<file path="src/rtl/hand_range_transmitter.sv">
// ---------------------------------------------------------------------------
// hand_range_transmitter
//
// Front-end for one hand channel of the handwash sensor. It fires an
// ultrasonic ranger and measures the echo pulse width in clk cycles. It also
// runs a small automatic gain loop. Results leave as data buses qualified by
// single-cycle accept strobes.
//
// Ports
//   clk            in   1   system clock
//   reset          in   1   asynchronous, active-high reset
//   enable         in   1   start a measurement cycle (looked at in IDLE only)
//   echo           in   1   asynchronous echo pulse from the ranger
//   trigger        out  1   ranger trigger pulse, TRIGGER_CYCLES wide
//   acceptDistance out  1   one-cycle strobe, distance valid
//   distance       out  16  echo width in clk cycles, 16'hFFFF on timeout
//   acceptGain     out  1   one-cycle strobe, gain valid (only when it changed)
//   gain           out  8   current gain
//   busy           out  1   high in every state except IDLE
//
// State     | meaning
// ----------+---------------------------------------------------------------
// IDLE      | waiting for enable; the period counter is armed on leaving
// TRIGGER   | trigger high for TRIGGER_CYCLES cycles
// WAIT_ECHO | waiting for a fresh echo rise, timeout counter running
// MEASURE   | counting echo width, timeout counter still running
// REPORT    | distance stable, gain update computed
// GAIN      | acceptDistance high, new gain stable
// HOLDOFF   | acceptGain in first cycle if gain moved; wait for period end
// ---------------------------------------------------------------------------
module hand_range_transmitter #(
    parameter int         TRIGGER_CYCLES = 10,
    parameter int         TIMEOUT_CYCLES = 60000,
    parameter int         PERIOD_CYCLES  = 100000,
    parameter logic [7:0] GAIN_INIT      = 8'h40,
    parameter int         GAIN_STEP      = 4,
    parameter int         LOW_MARK       = 16
) (
    input  logic        clk,
    input  logic        reset,
    input  logic        enable,
    input  logic        echo,
    output logic        trigger,
    output logic        acceptDistance,
    output logic [15:0] distance,
    output logic        acceptGain,
    output logic [7:0]  gain,
    output logic        busy
);

    localparam int TW = $clog2(TRIGGER_CYCLES + 1);
    localparam int OW = $clog2(TIMEOUT_CYCLES + 1);
    localparam int PW = $clog2(PERIOD_CYCLES + 1);

    typedef enum logic [2:0] {
        S_IDLE,
        S_TRIGGER,
        S_WAIT_ECHO,
        S_MEASURE,
        S_REPORT,
        S_GAIN,
        S_HOLDOFF
    } state_t;

    state_t      r_state;

    logic        r_echo_m;
    logic        r_echo_s;
    logic        r_echo_d;

    logic [TW-1:0] r_trig_cnt;
    logic [OW-1:0] r_timeout;
    logic [PW-1:0] r_period;
    logic [15:0]   r_width;
    logic          r_timed_out;
    logic          r_gain_chg;

    logic        r_trigger;
    logic        r_acc_dist;
    logic [15:0] r_distance;
    logic        r_acc_gain;
    logic [7:0]  r_gain;
    logic        r_busy;

    logic        w_echo_rise;
    logic [8:0]  w_gain_up;
    logic [7:0]  w_gain_inc;
    logic [7:0]  w_gain_dec;
    logic [7:0]  w_gain_next;

    assign w_echo_rise = r_echo_s & ~r_echo_d;

    // Gain steps up on timeout (clamped at 255) and down on a close target
    // (clamped at 1). Both are evaluated in REPORT from the final width.
    always_comb begin
        w_gain_up   = {1'b0, r_gain} + 9'(GAIN_STEP);
        w_gain_inc  = w_gain_up[8] ? 8'hFF : w_gain_up[7:0];
        w_gain_dec  = (r_gain <= 8'(GAIN_STEP)) ? 8'h01 : (r_gain - 8'(GAIN_STEP));
        w_gain_next = r_gain;
        if (r_timed_out) begin
            w_gain_next = w_gain_inc;
        end else if (r_width < 16'(LOW_MARK)) begin
            w_gain_next = w_gain_dec;
        end
    end

    always_ff @(posedge clk or posedge reset) begin
        if (reset) begin
            r_state     <= S_IDLE;
            r_echo_m    <= 1'b0;
            r_echo_s    <= 1'b0;
            r_echo_d    <= 1'b0;
            r_trig_cnt  <= '0;
            r_timeout   <= '0;
            r_period    <= '0;
            r_width     <= '0;
            r_timed_out <= 1'b0;
            r_gain_chg  <= 1'b0;
            r_trigger   <= 1'b0;
            r_acc_dist  <= 1'b0;
            r_distance  <= '0;
            r_acc_gain  <= 1'b0;
            r_gain      <= GAIN_INIT;
            r_busy      <= 1'b0;
        end else begin
            r_echo_m <= echo;
            r_echo_s <= r_echo_m;
            r_echo_d <= r_echo_s;

            // Period down-counter: loaded when leaving IDLE, free-running to 0.
            if (r_period != '0) begin
                r_period <= r_period - 1'b1;
            end

            r_acc_dist <= 1'b0;
            r_acc_gain <= 1'b0;

            case (r_state)
                S_IDLE: begin
                    if (enable) begin
                        r_state    <= S_TRIGGER;
                        r_trigger  <= 1'b1;
                        r_busy     <= 1'b1;
                        r_trig_cnt <= TW'(TRIGGER_CYCLES - 1);
                        // The IDLE cycle itself is period count 0, so the
                        // counter reads PERIOD_CYCLES-2 in the first TRIGGER
                        // cycle and hits 0 exactly one cycle before IDLE.
                        r_period   <= PW'(PERIOD_CYCLES - 2);
                    end
                end

                S_TRIGGER: begin
                    if (r_trig_cnt == '0) begin
                        r_state   <= S_WAIT_ECHO;
                        r_trigger <= 1'b0;
                        r_timeout <= OW'(TIMEOUT_CYCLES - 1);
                    end else begin
                        r_trig_cnt <= r_trig_cnt - 1'b1;
                    end
                end

                S_WAIT_ECHO: begin
                    // Timeout wins over a coincident rise so the terminal
                    // count can never be stepped over.
                    if (r_timeout == '0) begin
                        r_state     <= S_REPORT;
                        r_timed_out <= 1'b1;
                        r_distance  <= 16'hFFFF;
                    end else begin
                        r_timeout <= r_timeout - 1'b1;
                        if (w_echo_rise) begin
                            r_state <= S_MEASURE;
                            r_width <= 16'd1;
                        end
                    end
                end

                S_MEASURE: begin
                    if (r_timeout == '0) begin
                        r_state     <= S_REPORT;
                        r_timed_out <= 1'b1;
                        r_distance  <= 16'hFFFF;
                    end else begin
                        r_timeout <= r_timeout - 1'b1;
                        if (r_echo_s) begin
                            if (r_width != 16'hFFFF) begin
                                r_width <= r_width + 16'd1;
                            end
                        end else begin
                            // echo_s was high last cycle here, so low means a fall.
                            r_state     <= S_REPORT;
                            r_timed_out <= 1'b0;
                            r_distance  <= r_width;
                        end
                    end
                end

                S_REPORT: begin
                    // distance was loaded on entry, so it is already stable
                    // one cycle ahead of its strobe.
                    r_gain     <= w_gain_next;
                    r_gain_chg <= (w_gain_next != r_gain);
                    r_acc_dist <= 1'b1;
                    r_state    <= S_GAIN;
                end

                S_GAIN: begin
                    r_acc_gain <= r_gain_chg;
                    r_state    <= S_HOLDOFF;
                end

                S_HOLDOFF: begin
                    if (r_period == '0) begin
                        r_state <= S_IDLE;
                        r_busy  <= 1'b0;
                    end
                end

                default: begin
                    r_state   <= S_IDLE;
                    r_trigger <= 1'b0;
                    r_busy    <= 1'b0;
                end
            endcase
        end
    end

    assign trigger        = r_trigger;
    assign acceptDistance = r_acc_dist;
    assign distance       = r_distance;
    assign acceptGain     = r_acc_gain;
    assign gain           = r_gain;
    assign busy           = r_busy;

endmodule

</file>
<file path="config.mk">
export PLATFORM = asap7
export DESIGN_NAME = hand_range_transmitter
export DESIGN_NICKNAME = d
export VERILOG_FILES = /design/src/rtl/hand_range_transmitter.sv
export SDC_FILE = /design/constraint.sdc
export NUM_CORES = 1
export LEC_CHECK = 0
export ABC_AREA = 1
export ABC_CLOCK_PERIOD_IN_PS = 1610
export BUFFER_PORTS_ARGS = -buffer_cell BUFx2_ASAP7_75t_R
export CAP_MARGIN = 20
export CORE_MARGIN = 1.2
export CORE_UTILIZATION = 64
export CORNER = WC
export DETAILED_ROUTE_END_ITERATION = 10
export PLACE_DENSITY_LB_ADDON = 0.12
export SYNTH_ARGS = -nofsm -noshare
export SYNTH_HDL_FRONTEND = slang
export SYNTH_SLANG_ARGS = --single-unit
</file>
<file path="constraint.sdc">
# times in ps, capacitances in fF
create_clock -name clk -period 1610 [get_ports clk]
set_clock_uncertainty 20 [all_clocks]
set_input_delay 80.5 -clock clk [delete_from_list [all_inputs] [get_ports clk]]
set_output_delay 80.5 -clock clk [all_outputs]
set_load 0.5 [all_outputs]
</file>
Word-level counts from Yosys, hierarchy flattened:

Cells that the tools add are included.

* register bits after elaboration: 89
* input port bits: 4
* output and inout bits: 28
* logic and storage cells: 109

* muxes and demuxes: 42
* eq/ne operators: 21
* reduce and logical (&&, ||, !) cells: 18
* add/sub/neg operators: 6
* bitwise operators: 4
* magnitude comparators: 2

Operator list (number)
* 16-bit 2-to-1 mux: 10
* 16-bit one-hot mux with 2 select lines: 3
* 17-bit 2-to-1 mux: 3
* 8-bit 2-to-1 mux: 4
* 2-bit != test, second input constant: 11
* 3-bit 2-to-1 mux: 7
* 3-bit one-hot mux with 7 select lines: 1
* 17-bit zero test: 1
* 17-bit nonzero test: 1
* 17-bit by 1-bit subtractor with 17-bit output, second input constant: 1
* 16-bit by 1-bit adder with 16-bit output, second input constant: 1
* 16-bit zero test: 1
* 16-bit by 5-bit less-than comparator with 1-bit output, second input constant: 1
* 16-bit != test, second input constant: 1
* 16-bit by 1-bit subtractor with 16-bit output, second input constant: 1
* 3-bit AND reduction: 5
* 5-bit OR reduction: 2
* 8-bit by 3-bit adder with 9-bit output, second input constant: 1
* 3-bit equality test, second input constant: 3
* 8-bit by 3-bit <= comparator with 1-bit output, second input constant: 1
* 1-bit 2-to-1 mux: 8
* 4-bit 2-to-1 mux: 2
* 8-bit != test: 1
* 4-bit one-hot mux with 2 select lines: 1
* other kinds (15): 22

Longest topological paths before layout:

Gate-level depths: netlist of the first run.

* depth after elaboration: 5
* gate-level depth with buffers: 10
* gate-level depth less buffers: 10

Least setup slack after synthesis of the first run:

OpenSTA, ideal clock, no wires.

* path type: reg2reg
* start: register r_timeout[0]
* end: register r_timeout[9]
* path slack: 1075.7 ps
* buffers on the path: 1
* stages on the path, launching flop included: 11
* arrival time: 474.6 ps
* period minus slack after synthesis: 534.3 ps
* data required time: 1550.3 ps
* setup time: 39.7 ps
* cells stage by stage: DFFASRHQNx1 NAND2x2 NOR2x2 NAND2x2 NOR3x2 NAND3x2 NAND2x2 NAND2x2 BUFx12f NAND2x1 OAI21x1

* word-level cells in the longest chain between the ends: 3
* elaborated cells between the ends (all ways): 6
* those cells by class: add/sub (1); eq/ne (1); mux (2); reduce/logical (2)

RTL lines
* start: declaration: line 72 `logic [OW-1:0] r_timeout;`
* start signal: assignment: line 156 `r_timeout <= OW'(TIMEOUT_CYCLES - 1);`
* start signal: assignment: line 170 `r_timeout <= r_timeout - 1'b1;`
* start signal: assignment: line 184 `r_timeout <= r_timeout - 1'b1;`
* 16-bit by 1-bit subtractor with 16-bit output or 16-bit zero test (tied branches)
* 16-bit 2-to-1 mux or 2-bit != test (tied branches)
* 16-bit one-hot mux with 2 select lines or 3-bit AND reduction (tied branches)

Several ways; a longest one is shown, not always the timed one. The select of a mux whose other input is x is not followed.
A chain may end at the register's enable or synchronous reset.

Final worst setup path of the first run:

* start: register r_timeout[0]
* end: register r_timeout[14]

The elaborated chain is that of the path after synthesis.

==> out/results.txt, run 1 <==
Clock-pin slew on the worst setup and hold paths -> 38 ps
Crit path time final -> 674 ps
Fin. Hold Viols -> 0
Worst EP arrival -> 720 ps
Post-Synthesis Cells -> 583
Worst Hold Margin -> 6.95 ps
Top sig layer -> M5
TritonCTS Buffers -> 9
Total Power -> 0.0635 mW
M4 wire len -> 105 um
Clk sink count -> 89
Synthesized cell area -> 79.4 um^2
Top cells by count, synth -> 99 x INVx1, 89 x DFFASRHQNx1, 63 x NOR2x1
Ant diodes -> 0
Ports -> 32
Actual slew at the worst max-slew pin -> 237 ps
Total routed wirelength -> 1300 um
PD cells -> 719 mW/mm^2
Initial Util -> 0.664
Synth cell types -> 33
ANT nets after route -> 0
Vias per inst -> 6.69
Global route overflow -> 0
M2 Routed Length -> 477 um
Total negative slack -> 0 ps
Most frequent CP cell -> NAND2x2
Nets -> 705
Max Slew Vio Count -> 0
Largest area contributor in the netlist -> DFFASRHQNx1
CP cell instances -> NAND2x2, NOR2x2, NAND2x2, NOR3x2, NAND3x2, NAND2x2, NAND2x2, INVx2, AOI21x1
Run status -> complete, no violations
Global Route Usage Sum -> 0.0913
Fmax -> 1480 MHz
Clock group share of total power -> 0.459
Setup Viol. Count Final -> 0
Top post-synthesis cells by area -> DFFASRHQNx1 42%, OAI21x1 7.2%, NOR2x1 6.9%
Post-Layout Cell Count -> 785
CP Buf/Inv Count -> 1
Total vias in the final route -> 5252
RSZ-0062 raised after global routing -> no
Die area -> 183 um^2
DIE HEIGHT -> 13.5 um
Dpl hpwl -> 990 um
First-pass DRT Iterations -> 4
CP required -> 1656 ps
Mean post-synth cell area -> 0.136 um^2
Register area share after synthesis -> 0.425
Seq cells post-synth -> 89
Layout cell share with drive strength beyond 1 -> 0.180
Critical path class -> flip-flop to flip-flop
Routed length on M3 -> 689 um
YS warnings -> 1
Slowest cell delay on critical path -> 128 ps
Startpoint types -> flip-flop
Vias in the first global route -> 4903
Worst slew margin -> 0.260
Max Cap Viol -> 0
Comb pwr share -> 0.053
Post-synth top area share -> 0.425
Hold crit path type -> input port to async pin
Die Span X -> 13.5 um
Int Pwr -> 0.0437 mW
Critical path fanouts, max -> 26
WL/cell -> 1.65 um
# DRC -> 0
Period utilisation layout -> 0.419
IO buf count -> 31
Sw Share -> 0.295
Seq pwr share -> 0.488
Largest delay share family, worst path -> simple AND/OR/NAND/NOR gates
Clock latency on the worst-skew pair -> 93 ps
Dpl cells -> 768
Clock Tree Buf Depth -> 2
Top FF cell, synth -> DFFASRHQNx1
Top-count cell post-synth -> INVx1
Crit end category -> flip-flop
Max stage delay cell, worst path -> DFFASRHQNx1
First-pass GRT wire length -> 2240 um
P&R area growth vs syn -> 11.1%
Row count -> 40
Initial DRC Count -> 117
Clock tree from TritonCTS -> built
Sw power -> 0.0187 mW
Maximum vdd drop -> 0.000581 V
Post-synthesis async set-or-reset flop share -> 1.00
Core area -> 120 um^2
LEAKAGE -> 1050 nW
GP Congestion -> 0.554
CTS H-tree depth -> 3
Largest net degree at the start of global routing -> 56
Post-CTS setup buffer count -> 0
Clock root buffer master -> BUFx4
-- layer usage --
metal,vias to the layer above,global-route usage
M1,2024,-
M2,2921,0.219
M3,276,0.189
M4,31,0.0153
M5,0,0.0236
M6,0,0
M7,-,0
-- flip-flops by register name, summed over array words and instances, names as in the netlist, 3 cells and up --
register and count:
distance 16, gain 8, r_period 17, r_state 3, r_timeout 16, r_trig_cnt 4
r_width 16
-- path summary, 6_finish.rpt --
| path | from | to | slack (ps) | cells after the start |
|---|---|---|---|---|
| min reg2reg | r_echo_m | r_echo_s | 47 | 1 |
| min | reset | busy | 7 | 2 |
| max reg2reg | r_timeout[0] | r_timeout[14] | 936 | 9 |
| min in group clk | echo | r_echo_m | 15 | 3 |
| max | r_timeout[0] | r_timeout[14] | 936 | 9 |
| max in group asynchronous | reset | r_timeout[9] | 1347 | 3 |
-- power by group through the flow --
stage               registers [mW]  logic (mW)  clock network [mW]
finish                      0.0310     0.00336              0.0291
global route                0.0310     0.00359              0.0314
CTS                         0.0310     0.00330              0.0295
detailed placement          0.0320     0.00324                   0
global placement            0.0320     0.00322                   0
floorplan                   0.0319     0.00302                   0
-- stage by stage --
step                cell area, um^2  utilization  setup slack, ps
finish                         88.3        0.738              936
detailed placement             86.5        0.724              934
floorplan                      83.3            -              967
CTS                            88.3        0.738              933
global route                   88.3        0.738              904
global placement               86.5        0.724              949
-- timing repair --
item	CTS	global route
hold endpoints to repair	1	0
gates resized for setup	0	0
hold buffers	2	0
-- cells by family (layout without fill, tap and decap cells) --
family | Yosys count | in the layout | share of synthesized area
and+or+nand+nor | 222 | 222 | 0.270
DFF | 89 | 89 | 0.425
other | 1 | 89 | 0.000551
AOI/OAI and AO/OA | 135 | 135 | 0.191
xor gates and xnor gates | 19 | 19 | 0.0384
buffers and inverters | 117 | 151 | 0.0755
-- layout by cell type (no fill, tap or decap) --
cell type	Yosys	layout
NOR3x1	3	3
AND4x1	26	26
OR2x2	5	5
INVx2	1	1
OR3x1	16	16
AND3x1	17	17
AOI22x1	2	2
INVx1	99	98
XOR2x2	18	18
AOI21x1	36	36
OAI21x1	49	49
BUFx8	0	1
OR4x1	3	3
AO21x1	24	24
OA21x2	15	15
BUFx4	0	9
INVx4	0	1
NOR3x2	1	1
TIEHIx1	1	89
NOR2x1	63	63
OAI22x1	5	5
BUFx10	0	1
AOI211x1	2	2
NAND3x2	2	2
AO22x1	1	1
DFFASRHQNx1	89	89
NAND2x2	7	7
NAND3x1	4	4
XNOR2x2	1	1
NAND2x1	51	51
NOR2x2	1	1
OA211x2	1	1
AND2x2	23	23
INVx3	0	2
BUFx2	12	38
-- area by class of cell --
type | count | area (um^2)
fillers | 634 | 31.3
flip-flops and latches | 89 | 33.7
repair buffers | 36 | 2.62
clock buffers | 13 | 1.44
tie cells | 89 | 3.89
multi-input cells | 376 | 39.6
clock inverters | 2 | 0.146
well taps | 80 | 2.33
inverters | 100 | 4.43
Power figures use the tool's default switching activity.
==> inputs of run 2 (changes only) <==
--- a/config.mk
+++ b/config.mk
@@ -6,11 +6,11 @@
 export NUM_CORES = 1
 export LEC_CHECK = 0
 export ABC_AREA = 1
-export ABC_CLOCK_PERIOD_IN_PS = 1610
+export ABC_CLOCK_PERIOD_IN_PS = 650
 export BUFFER_PORTS_ARGS = -buffer_cell BUFx2_ASAP7_75t_R
 export CAP_MARGIN = 20
 export CORE_MARGIN = 1.2
-export CORE_UTILIZATION = 64
+export CORE_UTILIZATION = 62
 export CORNER = WC
 export DETAILED_ROUTE_END_ITERATION = 10
 export PLACE_DENSITY_LB_ADDON = 0.12
==> constraint.sdc (replaced) <==
# times in ps, capacitances in fF
create_clock -name clk -period 650 [get_ports clk]
set_clock_uncertainty 20 [all_clocks]
set_input_delay 32.5 -clock clk [delete_from_list [all_inputs] [get_ports clk]]
set_output_delay 32.5 -clock clk [all_outputs]
set_load 0.5 [all_outputs]
==> run 2 against run 1 <==
Against the previous run: wire length down 0.39%; register-to-register slack got worse by 870 ps; worst setup slack worse by 870 ps; via count up 0.63%; global-route usage down 0.52 points; clock power up 150%; sequential power increased by 150%; sequential share of layout area shrank 0.34 points; maximum frequency is 16% higher; die area rose by 2.6%; power up 150%; clock-buffer cell count fell by 1; largest cell class unchanged; largest power group unchanged.
==> out/results.txt, run 2 (same netlist as run 1, synthesis figures left out) <==
Run status -> complete, no violations
GP Congestion -> 0.542
WL/cell -> 1.62 um
CP required -> 693 ps
Clock latency on the worst-skew pair -> 95 ps
First-pass GRT wire length -> 2210 um
Clock Tree Buf Depth -> 2
Largest delay share family, worst path -> simple AND/OR/NAND/NOR gates
Core area -> 124 um^2
Row count -> 41
Largest net degree at the start of global routing -> 72
CP Buf/Inv Count -> 1
Vias per inst -> 6.62
Startpoint types -> flip-flop
Fin util -> 0.716
Max Cap Viol -> 0
Global route overflow -> 0
ANT nets after route -> 0
Total routed wirelength -> 1290 um
Setup Viol. Count Final -> 0
Critical path class -> flip-flop to flip-flop
Total vias in the final route -> 5285
Crit end category -> flip-flop
Crit path time final -> 580 ps
Top reg by flops -> r_period
Max Slew Vio Count -> 0
Vias in the first global route -> 4842
Initial DRC Count -> 90
Ant diodes -> 0
M2 Routed Length -> 503 um
Post-CTS setup buffer count -> 0
Global Route Usage Sum -> 0.0861
Max stage delay cell, worst path -> DFFASRHQNx1
Critical path fanouts, max -> 13
Worst slew margin -> 0.182
Fin. Hold Viols -> 0
PD cells -> 1750 mW/mm^2
IO buf count -> 31
Register-to-register setup slack -> 70 ps
Clock-pin slew on the worst setup and hold paths -> 38 ps
Hold crit path type -> input port to flip-flop
Most frequent cells in the layout -> 98 x INVx1, 89 x DFFASRHQNx1, 89 x TIEHIx1
Die area -> 188 um^2
Die Span X -> 13.7 um
First-pass DRT Iterations -> 2
Ports -> 32
Actual slew at the worst max-slew pin -> 262 ps
LEAKAGE -> 1060 nW
Nets -> 715
Dpl hpwl -> 970 um
Commonest non-fill, non-tap cell in the layout -> INVx1
Layout cell share with drive strength beyond 1 -> 0.193
Initial Util -> 0.639
Slowest cell delay on critical path -> 128 ps
TritonCTS Buffers -> 9
Clock tree from TritonCTS -> built
Fmax -> 1720 MHz
CP cell instances -> NAND2x2, NOR2x2, NAND2x2, NOR3x2, NAND3x2, NAND2x2, NAND2x2, INVx2, AOI21x1
Most frequent CP cell -> NAND2x2
M4 wire len -> 95 um
Clk sink count -> 89
RSZ-0062 raised after global routing -> no
Total negative slack -> 0 ps
Max reg flops -> 17
Clock root buffer master -> BUFx4
CTS H-tree depth -> 3
Period utilisation layout -> 0.892
Worst EP arrival -> 624 ps
# DRC -> 0
Routed length on M3 -> 668 um
P&R area growth vs syn -> 12.1%
Maximum vdd drop -> 0.00148 V
DIE HEIGHT -> 13.7 um
==> run 2: final timing paths <==
path | to | start | cells after the start
min in group asynchronous | r_period[1] | reset | 4
hold reg to reg | r_echo_s | r_echo_m | 1
max in group asynchronous | r_timeout[6] | reset | 5
setup / recovery | r_timeout[2] | r_timeout[0] | 9
hold / removal | r_echo_m | echo | 5
setup reg to reg | r_timeout[2] | r_timeout[0] | 9
==> run 2: worst reg2reg max path, stage delays in order, from the launching register on <==
cell and delay (ps):
DFFASRHQNx1 128, NAND2x2 49, NOR2x2 36, NAND2x2 44
NOR3x2 33, NAND3x2 63, NAND2x2 34, NAND2x2 64
INVx2 54, AOI21x1 26
==> run 2: report_power, final <==
group | internal, mW | switching (mW) | leakage [nW]
clock network | 0.0291 | 0.0428 | 25.9
logic | 0.000839 | 0.00626 | 856
registers | 0.0758 | 0.0000783 | 181
==> run 2: cell type report <==
cell class	count	area [um^2]
well taps	82	2.39
clock buffers	12	1.27
multi-input cells	376	39.6
flip-flops and latches	89	33.7
tie cells	89	3.89
inverters	100	4.43
repair buffers	46	3.35
clock inverters	4	0.321
fillers	667	35.3
==> run 2: through the flow <==
step	cell area (um^2)	power, mW	setup WS [ps]	hold slack (ps)	instances
3_3_place_gp	86.9	0.0858	87.7	19.3	775
5_1_grt	89.0	0.162	42.6	13.5	798
6_report	89.0	0.156	69.9	18.8	798
3_5_place_dp	86.9	0.0858	70.0	19.4	775
2_1_floorplan	83.3	0.0850	54.6	-6.36	671
4_1_cts	89.0	0.157	66.9	15.1	798
==> run 2: timing repair <==
item                      4_1_cts  5_1_grt
resized for setup               0        0
hold buffers                    7        0
hold endpoints to repair       72        0
==> run 2: routing by layer <==
layer,GRT usage,part of all wire,vias up
M1,-,-,2045
M3,0.176,0.52,258
M7,0,0,-
M2,0.207,0.39,2950
M5,0.0222,0.020,0
M6,0,0,0
M4,0.0153,0.073,32
==> inputs of run 3 (changes only) <==
--- a/config.mk
+++ b/config.mk
@@ -7,12 +7,13 @@
 export LEC_CHECK = 0
 export ABC_AREA = 1
 export ABC_CLOCK_PERIOD_IN_PS = 650
-export BUFFER_PORTS_ARGS = -buffer_cell BUFx2_ASAP7_75t_R
 export CAP_MARGIN = 20
 export CORE_MARGIN = 1.2
-export CORE_UTILIZATION = 62
+export CORE_UTILIZATION = 64
 export CORNER = WC
+export CTS_CLUSTER_DIAMETER = 5
 export DETAILED_ROUTE_END_ITERATION = 10
+export DONT_BUFFER_PORTS = 1
 export PLACE_DENSITY_LB_ADDON = 0.12
 export SYNTH_ARGS = -nofsm -noshare
 export SYNTH_HDL_FRONTEND = slang
==> run 3 against run 2 <==
Against the previous run: flip-flop and latch count unchanged; hold slack got worse by 5.7 ps; power decreased by 0.13%; die area decreased by 2.6%; largest cell class unchanged; largest power group unchanged.
==> out/results.txt, run 3 (same netlist as run 1, synthesis figures left out) <==
Top reg by flops -> r_period
Row count -> 40
Ports -> 32
Worst Hold Margin -> 13.1 ps
CP cell instances -> NAND2x2, NOR2x2, NAND2x2, NOR3x2, NAND3x2, NAND2x2, NAND2x2, INVx2, AOI21x1
Max reg flops -> 17
Clock group share of total power -> 0.458
Global route overflow -> 0
Sw power -> 0.0487 mW
Area of the multi-input gates -> 39.6 um^2
Clock tree from TritonCTS -> built
Int Pwr -> 0.106 mW
WL/cell -> 1.71 um
Comb pwr share -> 0.053
Clock Tree Buf Depth -> 2
Max stage delay cell, worst path -> DFFASRHQNx1
Slowest cell delay on critical path -> 128 ps
Layout cell share with drive strength beyond 1 -> 0.166
Die area -> 183 um^2
CTS H-tree depth -> 3
Most frequent CP cell -> NAND2x2
CP Buf/Inv Count -> 1
Seq pwr share -> 0.488
DIE HEIGHT -> 13.5 um
Vias in the first global route -> 4954
First-pass DRT Iterations -> 3
PD cells -> 1780 mW/mm^2
Commonest non-fill, non-tap cell in the layout -> INVx1
Final Instance Area -> 87.4 um^2
Post-DP Area -> 84.7 um^2
Clock root buffer master -> BUFx4
Run status -> complete, no violations
Total routed wirelength -> 1320 um
Max Slew Vio Count -> 0
Most frequent cells in the layout -> 98 x INVx1, 89 x DFFASRHQNx1, 89 x TIEHIx1
Initial Util -> 0.664
Maximum vdd drop -> 0.00166 V
Sequential cell area -> 33.7 um^2
TritonCTS Buffers -> 9
P&R area growth vs syn -> 10.1%
Clock-pin slew on the worst setup and hold paths -> 41 ps
Worst slew margin -> 0.491
Fin util -> 0.731
Startpoint types -> flip-flop
RSZ-0062 raised after global routing -> no
Max Cap Viol -> 0
Post-Layout Cell Count -> 773
Fin. Hold Viols -> 0
FILL cells -> 610
Sw Share -> 0.312
Dpl hpwl -> 979 um
# DRC -> 0
Initial DRC Count -> 139
Clk sink count -> 89
Actual slew at the worst max-slew pin -> 163 ps
Total vias in the final route -> 5168
Setup Viol. Count Final -> 0
Die Span X -> 13.5 um
ANT nets after route -> 0
Period utilisation layout -> 0.883
CP required -> 693 ps
Hold crit path type -> input port to async pin
Total negative slack -> 0 ps
Nets -> 692
GP Congestion -> 0.553
LEAKAGE -> 1010 nW
Global Route Usage Sum -> 0.0934
Worst EP arrival -> 617 ps
First-pass GRT wire length -> 2280 um
Dpl cells -> 743
Largest net degree at the start of global routing -> 65
Ant diodes -> 0
Largest delay share family, worst path -> simple AND/OR/NAND/NOR gates
Vias per inst -> 6.69
Crit end category -> flip-flop
Crit path time final -> 574 ps
Core area -> 120 um^2
Fmax -> 1740 MHz
Critical path class -> flip-flop to flip-flop
Clock latency on the worst-skew pair -> 96 ps
Critical path fanouts, max -> 13
IO buf count -> 0
-- run 3: changes by cell type in the layout (fill, tap and decap cells not counted), sizes merged --
cell / delta
BUF: -23
-- run 3: cell type report --
cell class | instances | share of cell area
tie cells | 89 | 0.0445
clock buffers | 12 | 0.0145
clock inverters | 4 | 0.00367
multi-input cells | 376 | 0.453
flip-flops and latches | 89 | 0.386
inverters | 100 | 0.0507
well taps | 80 | 0.0267
repair buffers | 23 | 0.0207
-- run 3: worst reg2reg max path: stages, from the launching register on --
cell and delay, ps:
DFFASRHQNx1 128, NAND2x2 49, NOR2x2 36, NAND2x2 45, NOR3x2 33, NAND3x2 62
NAND2x2 33, NAND2x2 63, INVx2 50, AOI21x1 25
-- run 3: final timing paths --
check	start	slack, ps	depth (start not counted)	end
setup / recovery	r_timeout[0]	76	9	r_timeout[4]
min in group clk	echo	21	5	r_echo_m
hold / removal	reset	13	6	gain[6]
setup reg to reg	r_timeout[0]	76	9	r_timeout[4]
max in group asynchronous	reset	497	6	r_width[8]
hold reg to reg	r_echo_m	48	1	r_echo_s
-- run 3: timing repair --
action,4_1_cts,5_1_grt
endpoints found under the hold margin,77,1
hold buffers,13,1
setup buffers,0,0
-- run 3: metal layers --
layer	wire length, um	vias up	global-route usage
M6	0	0	0
M7	0	-	0
M5	28	0	0.0223
M3	695	268	0.197
M1	-	1999	-
M2	481	2868	0.219
M4	115	33	0.0184
-- run 3: power groups by stage --
stage               combinational [mW]  clock (mW)  sequential [mW]
floorplan                      0.00628           0           0.0788
global placement               0.00678           0           0.0786
detailed placement             0.00680           0           0.0786
CTS                            0.00803      0.0722           0.0761
global route                   0.00896      0.0764           0.0760
finish                         0.00828      0.0714           0.0761
-- run 3: through the flow --
stage,setup slack [ps],total power [mW]
6_report,75.7,0.156
5_1_grt,52.7,0.161
4_1_cts,73.7,0.156
3_5_place_dp,79.1,0.0854
3_3_place_gp,90.8,0.0854
2_1_floorplan,54.6,0.0850
